**src/rtl/video_timing_gen.sv**
```systemverilog
// video_timing_gen
// Raster timing generator for the HDMI transmit path. A horizontal counter
// and a vertical counter walk the raster. Every output is a registered
// decode of the counter value consumed on the same clock edge.
//
// Each line runs active, front porch, sync, back porch. Each frame runs in
// the same order, counted in lines.
//
// Ports:
//   clk         in   pixel clock
//   rst         in   asynchronous active-high reset
//   en          in   synchronous enable; 0 freezes the counters and all outputs
//   de          out  data enable, high in the visible region
//   hsync       out  horizontal sync, active level HS_POL
//   vsync       out  vertical sync, active level VS_POL
//   x [11:0]    out  horizontal position, 0..H_TOTAL-1
//   y [10:0]    out  vertical position, 0..V_TOTAL-1
//   line_start  out  high while x==0
//   frame_start out  high while x==0 and y==0
module video_timing_gen #(
  parameter int H_ACTIVE = 640,
  parameter int H_FP     = 16,
  parameter int H_SYNC   = 96,
  parameter int H_BP     = 48,
  parameter int V_ACTIVE = 480,
  parameter int V_FP     = 10,
  parameter int V_SYNC   = 2,
  parameter int V_BP     = 33,
  parameter bit HS_POL   = 1'b0,
  parameter bit VS_POL   = 1'b0
) (
  input  logic        clk,
  input  logic        rst,
  input  logic        en,
  output logic        de,
  output logic        hsync,
  output logic        vsync,
  output logic [11:0] x,
  output logic [10:0] y,
  output logic        line_start,
  output logic        frame_start
);

  localparam int H_TOTAL = H_ACTIVE + H_FP + H_SYNC + H_BP;
  localparam int V_TOTAL = V_ACTIVE + V_FP + V_SYNC + V_BP;

  localparam logic [11:0] H_LAST  = 12'(H_TOTAL - 1);
  localparam logic [11:0] H_ACT   = 12'(H_ACTIVE);
  localparam logic [11:0] H_SSTRT = 12'(H_ACTIVE + H_FP);
  localparam logic [11:0] H_SEND  = 12'(H_ACTIVE + H_FP + H_SYNC);
  localparam logic [10:0] V_LAST  = 11'(V_TOTAL - 1);
  localparam logic [10:0] V_ACT   = 11'(V_ACTIVE);
  localparam logic [10:0] V_SSTRT = 11'(V_ACTIVE + V_FP);
  localparam logic [10:0] V_SEND  = 11'(V_ACTIVE + V_FP + V_SYNC);

  logic [11:0] r_h_cnt;
  logic [10:0] r_v_cnt;

  logic [11:0] w_h_next;
  logic [10:0] w_v_next;
  logic        w_h_last;
  logic        w_v_last;
  logic        w_de;
  logic        w_hsync;
  logic        w_vsync;
  logic        w_line_start;
  logic        w_frame_start;

  // Next counter values and the decode of the position being consumed now.
  always_comb begin
    w_h_last = (r_h_cnt == H_LAST);
    w_v_last = (r_v_cnt == V_LAST);
    w_h_next = r_h_cnt + 12'd1;
    w_v_next = r_v_cnt;
    if (w_h_last) begin
      w_h_next = 12'd0;
      // The vertical counter moves only when the line wraps. At the last
      // line it wraps together with the horizontal counter.
      if (w_v_last) begin
        w_v_next = 11'd0;
      end else begin
        w_v_next = r_v_cnt + 11'd1;
      end
    end else begin
      w_h_next = r_h_cnt + 12'd1;
      w_v_next = r_v_cnt;
    end

    w_de = (r_h_cnt < H_ACT) && (r_v_cnt < V_ACT);
    if ((r_h_cnt >= H_SSTRT) && (r_h_cnt < H_SEND)) begin
      w_hsync = HS_POL;
    end else begin
      w_hsync = ~HS_POL;
    end
    // This decode depends only on the line number, so vsync can change only
    // where the line changes, which is the x==0 position.
    if ((r_v_cnt >= V_SSTRT) && (r_v_cnt < V_SEND)) begin
      w_vsync = VS_POL;
    end else begin
      w_vsync = ~VS_POL;
    end
    w_line_start  = (r_h_cnt == 12'd0);
    w_frame_start = (r_h_cnt == 12'd0) && (r_v_cnt == 11'd0);
  end

  // Counters and registered outputs. When en is low, every register holds,
  // including the one-cycle markers.
  always_ff @(posedge clk or posedge rst) begin
    if (rst) begin
      r_h_cnt     <= 12'd0;
      r_v_cnt     <= 11'd0;
      de          <= 1'b0;
      hsync       <= ~HS_POL;
      vsync       <= ~VS_POL;
      x           <= 12'd0;
      y           <= 11'd0;
      line_start  <= 1'b0;
      frame_start <= 1'b0;
    end else if (en) begin
      r_h_cnt     <= w_h_next;
      r_v_cnt     <= w_v_next;
      de          <= w_de;
      hsync       <= w_hsync;
      vsync       <= w_vsync;
      x           <= r_h_cnt;
      y           <= r_v_cnt;
      line_start  <= w_line_start;
      frame_start <= w_frame_start;
    end
  end

endmodule

```
**config.mk**
```make
export PLATFORM = asap7
export DESIGN_NAME = video_timing_gen
export DESIGN_NICKNAME = d
export VERILOG_FILES = /design/src/rtl/video_timing_gen.sv
export SDC_FILE = /design/constraint.sdc
export NUM_CORES = 1
export LEC_CHECK = 0
export BUFFER_PORTS_ARGS = -buffer_cell BUFx2_ASAP7_75t_R
export CAP_MARGIN = 25
export CORE_MARGIN = 1
export CORE_UTILIZATION = 35
export CORNER = BC
export CTS_CLUSTER_DIAMETER = 30
export DETAILED_ROUTE_END_ITERATION = 10
export PLACE_DENSITY = 0.63
export SYNTH_ARGS = -nofsm -noshare
export SYNTH_HDL_FRONTEND = slang
export SYNTH_SLANG_ARGS = --single-unit
```
**constraint.sdc**
```tcl
# times in ps, capacitances in fF
create_clock -name clk -period 185 [get_ports clk]
set_input_delay 0 -clock clk [delete_from_list [all_inputs] [get_ports clk]]
set_output_delay 0 -clock clk [all_outputs]
set_load 1 [all_outputs]
```
Yosys cells after proc, flatten, opt, wreduce, memory -nomap -nowiden
Cells that the tools add are included.
{ "op_classes": {"n_addsub": 2, "n_mul": 0, "div": 0, "magnitude_cmp": 6, "n_eq_ne": 2, "n_shift": 0, "muxes": 4, "n_bitwise": 0, "reduce_logical": 7} }
{ "ops": {"columns": ["cell", "n"], "rows": [
  ["< comparator 12 x 10 -> 1 bit (second input constant)", 2],
  ["< comparator 11 x 9 -> 1 bit (second input constant)", 2],
  ["adder 12 x 1 -> 12 bit (second input constant)", 1],
  ["== test 12 x 10 -> 1 bit (second input constant)", 1],
  [">= comparator 12 x 10 -> 1 bit (second input constant)", 1],
  ["zero test 12 bit", 1],
  ["2-to-1 mux 12 bit", 1],
  ["adder 11 x 1 -> 11 bit (second input constant)", 1],
  ["== test 11 x 10 -> 1 bit (second input constant)", 1],
  [">= comparator 11 x 9 -> 1 bit (second input constant)", 1],
  ["zero test 11 bit", 1],
  ["2-to-1 mux 11 bit", 1],
  ["logical AND 1 bit", 4],
  ["2-to-1 mux 1 bit", 2],
  ["AND reduction 2 bit", 1]
]} }
{ "word_totals": {"reg_bits": 51, "latch_bits": 0, "ramBits": 0, "romBits": 0, "inputBits": 3, "memories": 0} }

Depth between registers and ports, before layout
Gate-level depths: netlist (run 1).
{ "logic_depth": {"word_depth": 3, "ltp_mapped": 7, "depth_no_buf": 5} }

Least setup slack after synthesis (run 1)
No wires, ideal clock.
{ "synth_path": {"kind": "reg-to-reg", "from": "register r_h_cnt[10]", "to": "register r_v_cnt[8]", "arrival_ps": 182.4, "required_ps": 170.3, "slack_ps": -12.1, "stages_incl_launch_ff": 6, "n_path_buf": 0, "path_cell_list": "DFFASRHQNx1 -> AND4x1 -> AND4x1 -> NAND2x1 -> OR5x1 -> XOR2x2"} }
{ "synth_between": {"elab_chain_len": 2} }
{ "synth_rtl": {"columns": ["item", "line_no", "text"], "rows": [
  ["start: declaration", "56", "logic [11:0] r_h_cnt;"],
  ["start signal: assignment", "120", "r_h_cnt <= w_h_next;"],
  ["== test 12 x 10 -> 1 bit", "71", "w_h_last = (r_h_cnt == H_LAST);"],
  ["AND reduction 2 bit (no line)", null, null],
  ["end signal: assignment", "121", "r_v_cnt <= w_v_next;"],
  ["end: declaration", "57", "logic [10:0] r_v_cnt;"]
]} }
No other way between the ends.
A chain may end at the register's enable or synchronous reset.

Worst setup path in the final report (run 1)
{ "layout_path": {"from": "register r_h_cnt[7]", "to": "register r_v_cnt[7]"} }
The elaborated chain is that of the path after synthesis.

==> results.sh, run 1 <==
export IMPL_grt_max_degree=53
export IMPL_port_buffer_count=30
export IMPL_syn_avg_cell_area_um2=0.1516
export IMPL_drc=0
export IMPL_r2r_start="r_h_cnt[7]"
export IMPL_rows=37
export IMPL_routabilityCongestion=0.5484
export IMPL_crit_path_start_kind="flop"
export IMPL_r2r_cells=5
export IMPL_area_growth_pct=31.88
export IMPL_outcome="complete, but fails checks"
export IMPL_cap_violations=0
export IMPL_power_leakage_nw=26.89
export IMPL_fp_dieH_um=12.15
export IMPL_cts_buffers_inserted=5
export IMPL_nets=375
export IMPL_hold_viol_final=0
export IMPL_critPathRequiredTime_ps=214
export IMPL_ant_nets=0
export IMPL_firstDrtPassIters=2
export IMPL_start_util_pct=35.77
export IMPL_synthesis_area_um2=36.09
export IMPL_violations="negative setup slack"
export IMPL_critPathMaxFanout=6
export IMPL_worstSetupPathType="reg -> reg"
export IMPL_fmax_mhz=5309
export IMPL_root_buffer="BUFx2"
export IMPL_yosysUniqueCellTypes=27
export IMPL_hpwl_um=500.9
export IMPL_cts_sinks=51
export IMPL_r2r_slack_ps=-3
export IMPL_fin_ws_ps=-3.367
export IMPL_antennaDiodeCount=0
export IMPL_synth_yosys_seq_area_share_pct=53.58
export IMPL_dieArea_um2=147.7
export IMPL_grt_pass1_vias=2401
export IMPL_vdd_ir_drop_worst_uv=11060
export IMPL_finalCriticalPeriod_ps=188.4
export IMPL_stdcell_count=447
export IMPL_grt_pass1_wl_mm=1.110
export IMPL_min_path_type="in -> async"
export IMPL_fin_skew_ps=4.928
export IMPL_cts_tree="built"
export IMPL_cts_max_level=2
export IMPL_vias_per_cell=5.770
export IMPL_slew_headroom_pct=77.18
export IMPL_grt_usage_pct=5.738
export IMPL_endpoint_kind="flop"
export IMPL_ys_warn_count=1
export IMPL_syn_inst=238
export IMPL_drt_wl_total_um=671
export IMPL_wl_per_cell_um=1.501
export IMPL_rr_endpoint="r_v_cnt[7]"
export IMPL_core_area_um2=100.9
export IMPL_finalMaxSlewViolations=0
export IMPL_layout_drive_gt1_share_pct=39.68
export IMPL_dp_cells=416
export IMPL_clock_path_buffers=2
export IMPL_drt_iter0_markers=45
export IMPL_rsz0062_at_grt="true"
export IMPL_io_pin_count=31
export IMPL_grt_overflow=0
export IMPL_clk_insertion_delay_late_ps=43
export IMPL_cp_arrival_ps=217
export IMPL_worst_pin_slew_ps=73.02
export IMPL_dr_total_vias=2579
export IMPL_fin_util_pct=47.17
export IMPL_setup_viol=3
export IMPL_clk_pin_slew_ps=34
export IMPL_ys_ff_latch=51
export IMPL_finalCritPeriodShare_pct=101.8
export IMPL_p_per_area_nw_per_um2=27320
export IMPL_die_w_um=12.15
## layout by cell type (no fill, tap or decap), drive strengths merged
| cell type | n |
|---|---|
| BUF | 99 |
| DFFASRHQN | 51 |
| TIEHI | 51 |
| INV | 39 |
| NAND2 | 28 |
| OA21 | 26 |
| AND4 | 13 |
| OR3 | 10 |
| XOR2 | 9 |
| AND3 | 7 |
| OAI21 | 6 |
| OR2 | 5 |
| NOR2 | 5 |
| OR4 | 4 |
| AO32 | 3 |
| AO21 | 3 |
| AOI21 | 3 |
| XNOR2 | 3 |
| OR5 | 2 |
| AND5 | 2 |
| OA211 | 1 |
| AO22 | 1 |
| NOR3 | 1 |
| AND2 | 1 |
## stage by stage
step | setup slack [ps] | hold WS (ps) | cell area, um^2 | total power (W) | setup TNS (ps)
6_report | -3.367 | 1.503 | 47.59 | 0.001300 | -5.178
5_1_grt | -7.417 | 2.362 | 47.59 | 0.001345 | -25.39
4_1_cts | -2.095 | 1.160 | 46.61 | 0.001268 | -3.567
3_5_place_dp | -0.06400 | 17.17 | 44.79 | 0.001027 | -0.06400
3_3_place_gp | 1.237 | 16.34 | 44.79 | 0.001022 | 0
2_1_floorplan | -6.769 | 16.78 | 38.35 | 0.0008701 | -15.34
## worst max-delay path by stage
stage | slack [ps] | startpoint | to
6_report | -3 | r_h_cnt[7] | r_v_cnt[7]
5_1_grt | -7 | r_h_cnt[7] | r_v_cnt[7]
4_1_cts | -2 | r_h_cnt[7] | r_v_cnt[7]
3_5_place_dp | -0.06 | r_h_cnt[7] | r_v_cnt[7]
3_3_place_gp | 1 | r_h_cnt[10] | r_v_cnt[7]
2_1_floorplan | -7 | r_v_cnt[1] | r_v_cnt[8]
## cell families after synthesis
logic type                count (synthesis)  share of synthesized area [%]
AOI/OAI and AO/OA                        43                          12.65
xor gates and xnor gates                 12                          5.333
buffers and inverters                    53                          8.202
DFF                                      51                          53.58
other                                     1                         0.1212
and+or+nand+nor                          78                          20.12
## routing by layer
metal  global-route usage [%]  routed length, um  vias to the layer above
M7                          0                  0                        -
M4                      1.397                 50                       26
M3                      11.57                334                      128
M6                          0                  0                        0
M5                      2.001                 22                        0
M2                      13.15                264                     1434
M1                          -                  -                      991
## flip-flops by register name, summed over array words and instances (netlist names)
name,count
r_h_cnt,12
x,12
r_v_cnt,11
y,11
de,1
frame_start,1
hsync,1
line_start,1
vsync,1
## timing repair
action                                 in CTS  in global routing
endpoints found under the hold margin      14                  0
pin swaps                                   1                 11
setup endpoints to repair                   8                 12
setup buffers                               6                 11
hold buffers                                6                  0
resized for setup                           2                  1
## Yosys cell counts
cell          n  area [um^2]
BUFx6f        2       0.2916
DFFASRHQNx1  51        19.33
NOR3x1        1       0.1604
NAND2x1      28        2.449
OR4x1         4       0.4082
OA211x2       1       0.1166
AO22x1        1       0.1312
OA21x2       26        2.654
AO21x1        3       0.2624
BUFx3         4       0.3499
AND3x1        7       0.6124
INVx1        38        1.662
XNOR2x2       3       0.4811
BUFx2         8       0.5832
AND2x2        1      0.08748
AND4x1       13        1.327
AOI21x1       3       0.3499
OR5x1         2       0.2333
TIEHIx1       1      0.04374
OAI21x1       6       0.6998
NOR2x1        5       0.4374
XOR2x2        9        1.443
OR2x2         5       0.4374
OR3x1        10       0.8748
AO32x1        3       0.3499
INVx3         1      0.07290
AND5x1        2       0.2333
## report_power, final
group          internal (W)  total [W]  switching (W)  leakage [nW]
Combinational      0.000316   0.000554       0.000238          20.1
Clock             0.0000872   0.000213       0.000125         0.533
Sequential         0.000483   0.000534      0.0000504          6.24
## worst max-delay path, cell delays in order (launching register included)
cell and delay [ps]:
DFFASRHQNx1 48, AND4x1 26, AND4x2 30, NAND2x2 12, OR4x1 31, XOR2x2 25
## final cells by class
type	count	area, um^2
clock buffers	8	0.7436
well taps	74	2.158
inverters	39	1.735
fillers	533	53.29
tie cells	51	2.231
multi-input cells	133	13.84
flip-flops and latches	51	19.33
repair buffers	91	7.552
(Power assumes the default switching activity.)
==> inputs of run 2 (changes only) <==
--- a/config.mk
+++ b/config.mk
@@ -7,6 +7,7 @@
 export LEC_CHECK = 0
 export BUFFER_PORTS_ARGS = -buffer_cell BUFx2_ASAP7_75t_R
 export CAP_MARGIN = 25
+export CORE_ASPECT_RATIO = 2
 export CORE_MARGIN = 1
 export CORE_UTILIZATION = 35
 export CORNER = BC
==> results.sh, run 2 (synthesis results as in run 1) <==
export IMPL_layout_drive_gt1_share_pct=36.80
export IMPL_ant_nets=0
export IMPL_place_area_um2=45.40
export IMPL_vdd_ir_drop_worst_uv=6262
export IMPL_reg_top3="r_h_cnt x12, x x12"
export IMPL_worstSetupPathType="reg -> reg"
export IMPL_crit_chain="AND4x1, AND4x2, NAND2x2, OR4x1, XOR2x2"
export IMPL_r2r_slack_ps=-2
export IMPL_clk_pin_slew_ps=21
export IMPL_dr_total_vias=2511
export IMPL_finalCriticalPeriod_ps=186.5
export IMPL_critPathBufInv=0
export IMPL_cp_arrival_ps=218
export IMPL_path_delay_family="simple AND/OR/NAND/NOR gates"
export IMPL_r2r_cells=5
export IMPL_grt_max_degree=41
export IMPL_cp_depth=5
export IMPL_antennaDiodeCount=0
export IMPL_grt_usage_pct=6.067
export IMPL_nets=358
export IMPL_die_w_um=9.179
export IMPL_wl_per_cell_um=1.574
export IMPL_root_buffer="BUFx4"
export IMPL_cts_max_level=2
export IMPL_start_util_pct=36.06
export IMPL_drt_wl_total_um=724
export IMPL_firstDrtPassIters=3
export IMPL_clk_insertion_delay_late_ps=44
export IMPL_fin_ws_ps=-1.535
export IMPL_fp_dieH_um=16.36
export IMPL_r2r_start="r_h_cnt[11]"
export IMPL_fin_skew_ps=3.021
export IMPL_min_path_type="in -> async"
export IMPL_critPathMaxFanout=7
export IMPL_routabilityCongestion=0.5042
export IMPL_rows=52
export IMPL_cts_tree="built"
export IMPL_crit_path_start_kind="flop"
export IMPL_grt_overflow=0
export IMPL_drc=0
export IMPL_port_buffer_count=30
export IMPL_clock_path_buffers=2
export IMPL_finalMaxSlewViolations=0
export IMPL_rr_endpoint="r_v_cnt[7]"
export IMPL_critPathRequiredTime_ps=217
export IMPL_p_per_area_nw_per_um2=27010
export IMPL_grt_pass1_wl_mm=1.148
export IMPL_vias_per_cell=5.459
export IMPL_cts_sinks=51
export IMPL_hold_viol_final=0
export IMPL_crit_slowest_cell="DFFASRHQNx1"
export IMPL_drt_iter0_markers=39
export IMPL_worst_pin_slew_ps=66.92
export IMPL_rsz0062_at_grt="true"
export IMPL_io_pin_count=31
export IMPL_cap_violations=0
export IMPL_most_common_layout_cells="DFFASRHQNx1, TIEHIx1, INVx1"
export IMPL_hpwl_um=555
export IMPL_power_leakage_nw=25.45
export IMPL_dieArea_um2=150.2
export IMPL_design_area_um2=47.14
export IMPL_grt_pass1_vias=2400
export IMPL_core_area_um2=100.1
export IMPL_endpoint_kind="flop"
export IMPL_finalCritPeriodShare_pct=100.8
export IMPL_finalPower_w=0.001273
export IMPL_outcome="complete, but fails checks"
export IMPL_violations="negative setup slack"
export IMPL_cts_buffers_inserted=5
export IMPL_area_growth_pct=30.62
export IMPL_slew_headroom_pct=79.09
export IMPL_cpPeakStageDelay_ps=45
export IMPL_setup_viol=3
export IMPL_fmax_mhz=5361
-- run 2: cell types whose count changed in the layout (fill, tap and decap cells not counted) --
cell / before / now
BUFx4: 0 / 5
BUFx2: 43 / 37
BUFx3: 53 / 37
-- run 2: worst max path at each step --
stage,from,to,slack (ps)
detailed placement,r_h_cnt[6],r_h_cnt[11],-2
floorplan,r_v_cnt[1],r_v_cnt[8],-7
global route,r_h_cnt[11],r_v_cnt[8],-5
finish,r_h_cnt[11],r_v_cnt[7],-2
CTS,r_h_cnt[6],r_h_cnt[11],0.5
global placement,r_h_cnt[6],r_h_cnt[11],-1
-- run 2: routing by layer --
| metal | vias up | wire (um) | GRT usage (%) |
|---|---|---|---|
| M1 | 957 | - | - |
| M2 | 1404 | 218 | 10.65 |
| M3 | 117 | 440 | 14.75 |
| M4 | 33 | 35 | 1.042 |
| M5 | 0 | 30 | 2.711 |
| M6 | 0 | 0 | 0 |
| M7 | - | 0 | 0 |
-- run 2: final cells by class --
| cell class | instances | area, um^2 |
|---|---|---|
| inverters | 39 | 1.735 |
| flip-flops and latches | 51 | 19.33 |
| tie cells | 51 | 2.231 |
| repair buffers | 74 | 6.080 |
| clock buffers | 8 | 0.8894 |
| multi-input cells | 133 | 13.84 |
| fillers | 593 | 52.94 |
| well taps | 104 | 3.033 |
-- run 2: power by group --
group | total (W) | switching, W | internal, W
clock | 0.000244 | 0.000129 | 0.000115
combinational | 0.000496 | 0.000232 | 0.000264
sequential | 0.000533 | 0.0000495 | 0.000484
total | 0.00127 | 0.000410 | 0.000863
-- run 2: timing repair --
action / 4_1_cts / 5_1_grt
setup endpoints to repair: 9 / 8
hold endpoints to repair: 59 / 0
pin swaps: 2 / 11
hold buffers: 5 / 0
resized for setup: 1 / 3
cloned: 0 / 0
setup buffers: 1 / 3
-- run 2: per-stage QoR --
step	setup TNS (ps)	utilization (%)	std cells	setup WS [ps]	hold slack, ps
final	-4.205	47.10	460	-1.535	0.1683
after global routing	-20.29	47.10	460	-4.894	1.112
after floorplan	-15.34	-	288	-6.769	16.78
after global placement	-2.067	45.37	443	-1.254	24.55
after CTS	0	46.77	457	0.4546	1.230
after detailed placement	-5.831	45.37	443	-2.499	24.34
-- run 2: worst reg2reg max path, stage delays in order (launching register included) --
cell and delay [ps]:
DFFASRHQNx1 45, AND4x1 27, AND4x2 31, NAND2x2 14, OR4x1 32, XOR2x2 26
==> inputs of run 3 (changes only) <==
--- a/config.mk
+++ b/config.mk
@@ -7,7 +7,7 @@
 export LEC_CHECK = 0
 export BUFFER_PORTS_ARGS = -buffer_cell BUFx2_ASAP7_75t_R
 export CAP_MARGIN = 25
-export CORE_ASPECT_RATIO = 2
+export CORE_ASPECT_RATIO = 1.2
 export CORE_MARGIN = 1
 export CORE_UTILIZATION = 35
 export CORNER = BC
==> results.sh, run 3 (synthesis results as in run 1) <==
export IMPL_outcome="finished, final reports clean"
export IMPL_place_area_um2=44.64
export IMPL_switchingPower_w=0.0004179
export IMPL_endpoint_kind="flop"
export IMPL_grt_pass1_wl_mm=1.084
export IMPL_reg_top3="r_h_cnt x12, x x12"
export IMPL_cap_violations=0
export IMPL_critPathMaxFanout=6
export IMPL_cp_arrival_ps=216
export IMPL_min_path_type="in -> async"
export IMPL_grt_overflow=0
export IMPL_p_comb_share_pct=40.7
export IMPL_grt_pass1_vias=2326
export IMPL_worst_pin_slew_ps=100.8
export IMPL_wl_m4_um=52
export IMPL_pwr_share_clk_pct=19.2
export IMPL_netSwitchingFraction_pct=32.02
export IMPL_dp_slack_ps=-10.78
export IMPL_cpPeakStageDelay_ps=46
export IMPL_vdd_ir_drop_worst_uv=6879
export IMPL_r2r_cells=6
export IMPL_clock_path_buffers=2
export IMPL_cp_common_cell="OR4x1"
export IMPL_grt_max_degree=32
export IMPL_worstSetupPathType="reg -> reg"
export IMPL_grt_usage_pct=5.666
export IMPL_dr_total_vias=2469
export IMPL_finalCritPeriodShare_pct=99.61
export IMPL_crit_path_start_kind="flop"
export IMPL_routabilityCongestion=0.5643
export IMPL_endpoint="r_v_cnt[7]"
export IMPL_p_seq_share_pct=40.1
export IMPL_ant_nets=0
export IMPL_hold_viol_final=0
export IMPL_crit_slowest_cell="DFFASRHQNx1"
export IMPL_io_pin_count=31
export IMPL_power_leakage_nw=25.76
export IMPL_start_util_pct=36.18
export IMPL_vias_per_cell=5.586
export IMPL_r2r_start="r_h_cnt[1]"
export IMPL_slew_headroom_pct=68.51
export IMPL_dieArea_um2=147.9
export IMPL_fp_dieH_um=13.12
export IMPL_hpwl_um=502.6
export IMPL_drt_m2_wl_um=244
export IMPL_antennaDiodeCount=0
export IMPL_crit_chain="BUFx3, OR4x1, NOR2x1, NAND2x2, OR4x1, XOR2x2"
export IMPL_nets=364
export IMPL_cts_sinks=51
export IMPL_fmax_mhz=5427
export IMPL_core_area_um2=99.73
export IMPL_whs_ps=0.04132
export IMPL_critPathRequiredTime_ps=216
export IMPL_p_int_w=0.0008871
export IMPL_fin_skew_ps=2.811
export IMPL_rr_endpoint="r_v_cnt[7]"
export IMPL_cts_buffers_inserted=5
export IMPL_finalCriticalPeriod_ps=184.3
export IMPL_root_buffer="BUFx4"
export IMPL_rows=40
export IMPL_p_per_area_nw_per_um2=27830
export IMPL_drc=0
export IMPL_die_w_um=11.27
export IMPL_r2r_slack_ps=0.7
export IMPL_rsz0062_at_grt="true"
export IMPL_design_area_um2=46.89
export IMPL_fillers=502
export IMPL_layout_drive_gt1_share_pct=37.57
export IMPL_fin_ws_ps=0.7243
export IMPL_finalPower_w=0.001305
export IMPL_finalMaxSlewViolations=0
export IMPL_drt_iter0_markers=43
export IMPL_area_growth_pct=29.94
export IMPL_cts_tree="built"
export IMPL_most_common_layout_cells="DFFASRHQNx1, TIEHIx1, BUFx3"
export IMPL_drt_wl_total_um=669
export IMPL_clk_pin_slew_ps=21
export IMPL_clk_insertion_delay_late_ps=44
export IMPL_setup_viol=0
export IMPL_cts_max_level=2
export IMPL_port_buffer_count=30
export IMPL_dr_wl_m3_um=355
export IMPL_wl_per_cell_um=1.514
export IMPL_firstDrtPassIters=2
export IMPL_startpoint="r_h_cnt[1]"
## run 3: changes by cell type in the layout (fill, tap and decap cells not counted)
cell,previous run,this run
AND4x1,12,13
AND4x2,1,0
BUFx12,1,0
BUFx2,37,35
BUFx3,37,45
BUFx6f,2,0
BUFx8,0,2
INVx4,0,1
## run 3: worst min path at each step
stage	startpoint	endpoint	slack (ps)	cells past startpoint
floorplan	en	vsync	17	3
global placement	rst	r_v_cnt[9]	25	2
detailed placement	rst	r_h_cnt[5]	26	2
CTS	rst	x[10]	0.7	4
global route	rst	r_h_cnt[5]	2	4
finish	rst	r_h_cnt[5]	0.04	4
## run 3: cell type report
class / count / area (um^2) / area share [%]
inverters: 39 / 1.735 / 3.700
clock inverters: 1 / 0.08748 / 0.1866
tie cells: 51 / 2.231 / 4.757
multi-input cells: 133 / 13.82 / 29.48
clock buffers: 7 / 0.8602 / 1.835
flip-flops and latches: 51 / 19.33 / 41.23
well taps: 80 / 2.333 / 4.975
repair buffers: 80 / 6.488 / 13.84
## run 3: power groups by stage
stage          logic (W)  registers, W  clock network (W)
6_report        0.000532      0.000523           0.000251
5_1_grt         0.000555      0.000527           0.000267
4_1_cts         0.000507      0.000523           0.000256
3_5_place_dp    0.000483      0.000535                  0
3_3_place_gp    0.000483      0.000533                  0
2_1_floorplan   0.000302      0.000568                  0
## run 3: metal layers
metal,share of wire [%],global-route usage (%)
M2,36,12.16
M3,53,12.10
M4,7.8,1.690
M5,2.4,1.587
M6,0,0
M7,0,0
## run 3: what timing repair did
item | 4_1_cts | 5_1_grt
pin swaps | 3 | 2
hold buffers | 5 | 0
resized for setup | 1 | 0
hold endpoints to repair | 17 | 0
setup buffers | 5 | 5
setup endpoints to repair | 6 | 7
## run 3: stage by stage
| step | std cells | util (%) | TNS (ps) |
|---|---|---|---|
| after floorplan | 288 | - | -15.34 |
| after global placement | 419 | 44.77 | -23.75 |
| after detailed placement | 419 | 44.77 | -31.00 |
| after CTS | 437 | 46.58 | 0 |
| final | 442 | 47.02 | 0 |
| after global routing | 442 | 47.02 | -19.61 |
## run 3: worst max-delay path, delay by kind of cell, from the launching register on
kind,cells,cell delay (ps)
flip-flops,1,46
buffers and inverters,1,16
XOR/XNOR,1,25
AND/OR/NAND/NOR,4,85
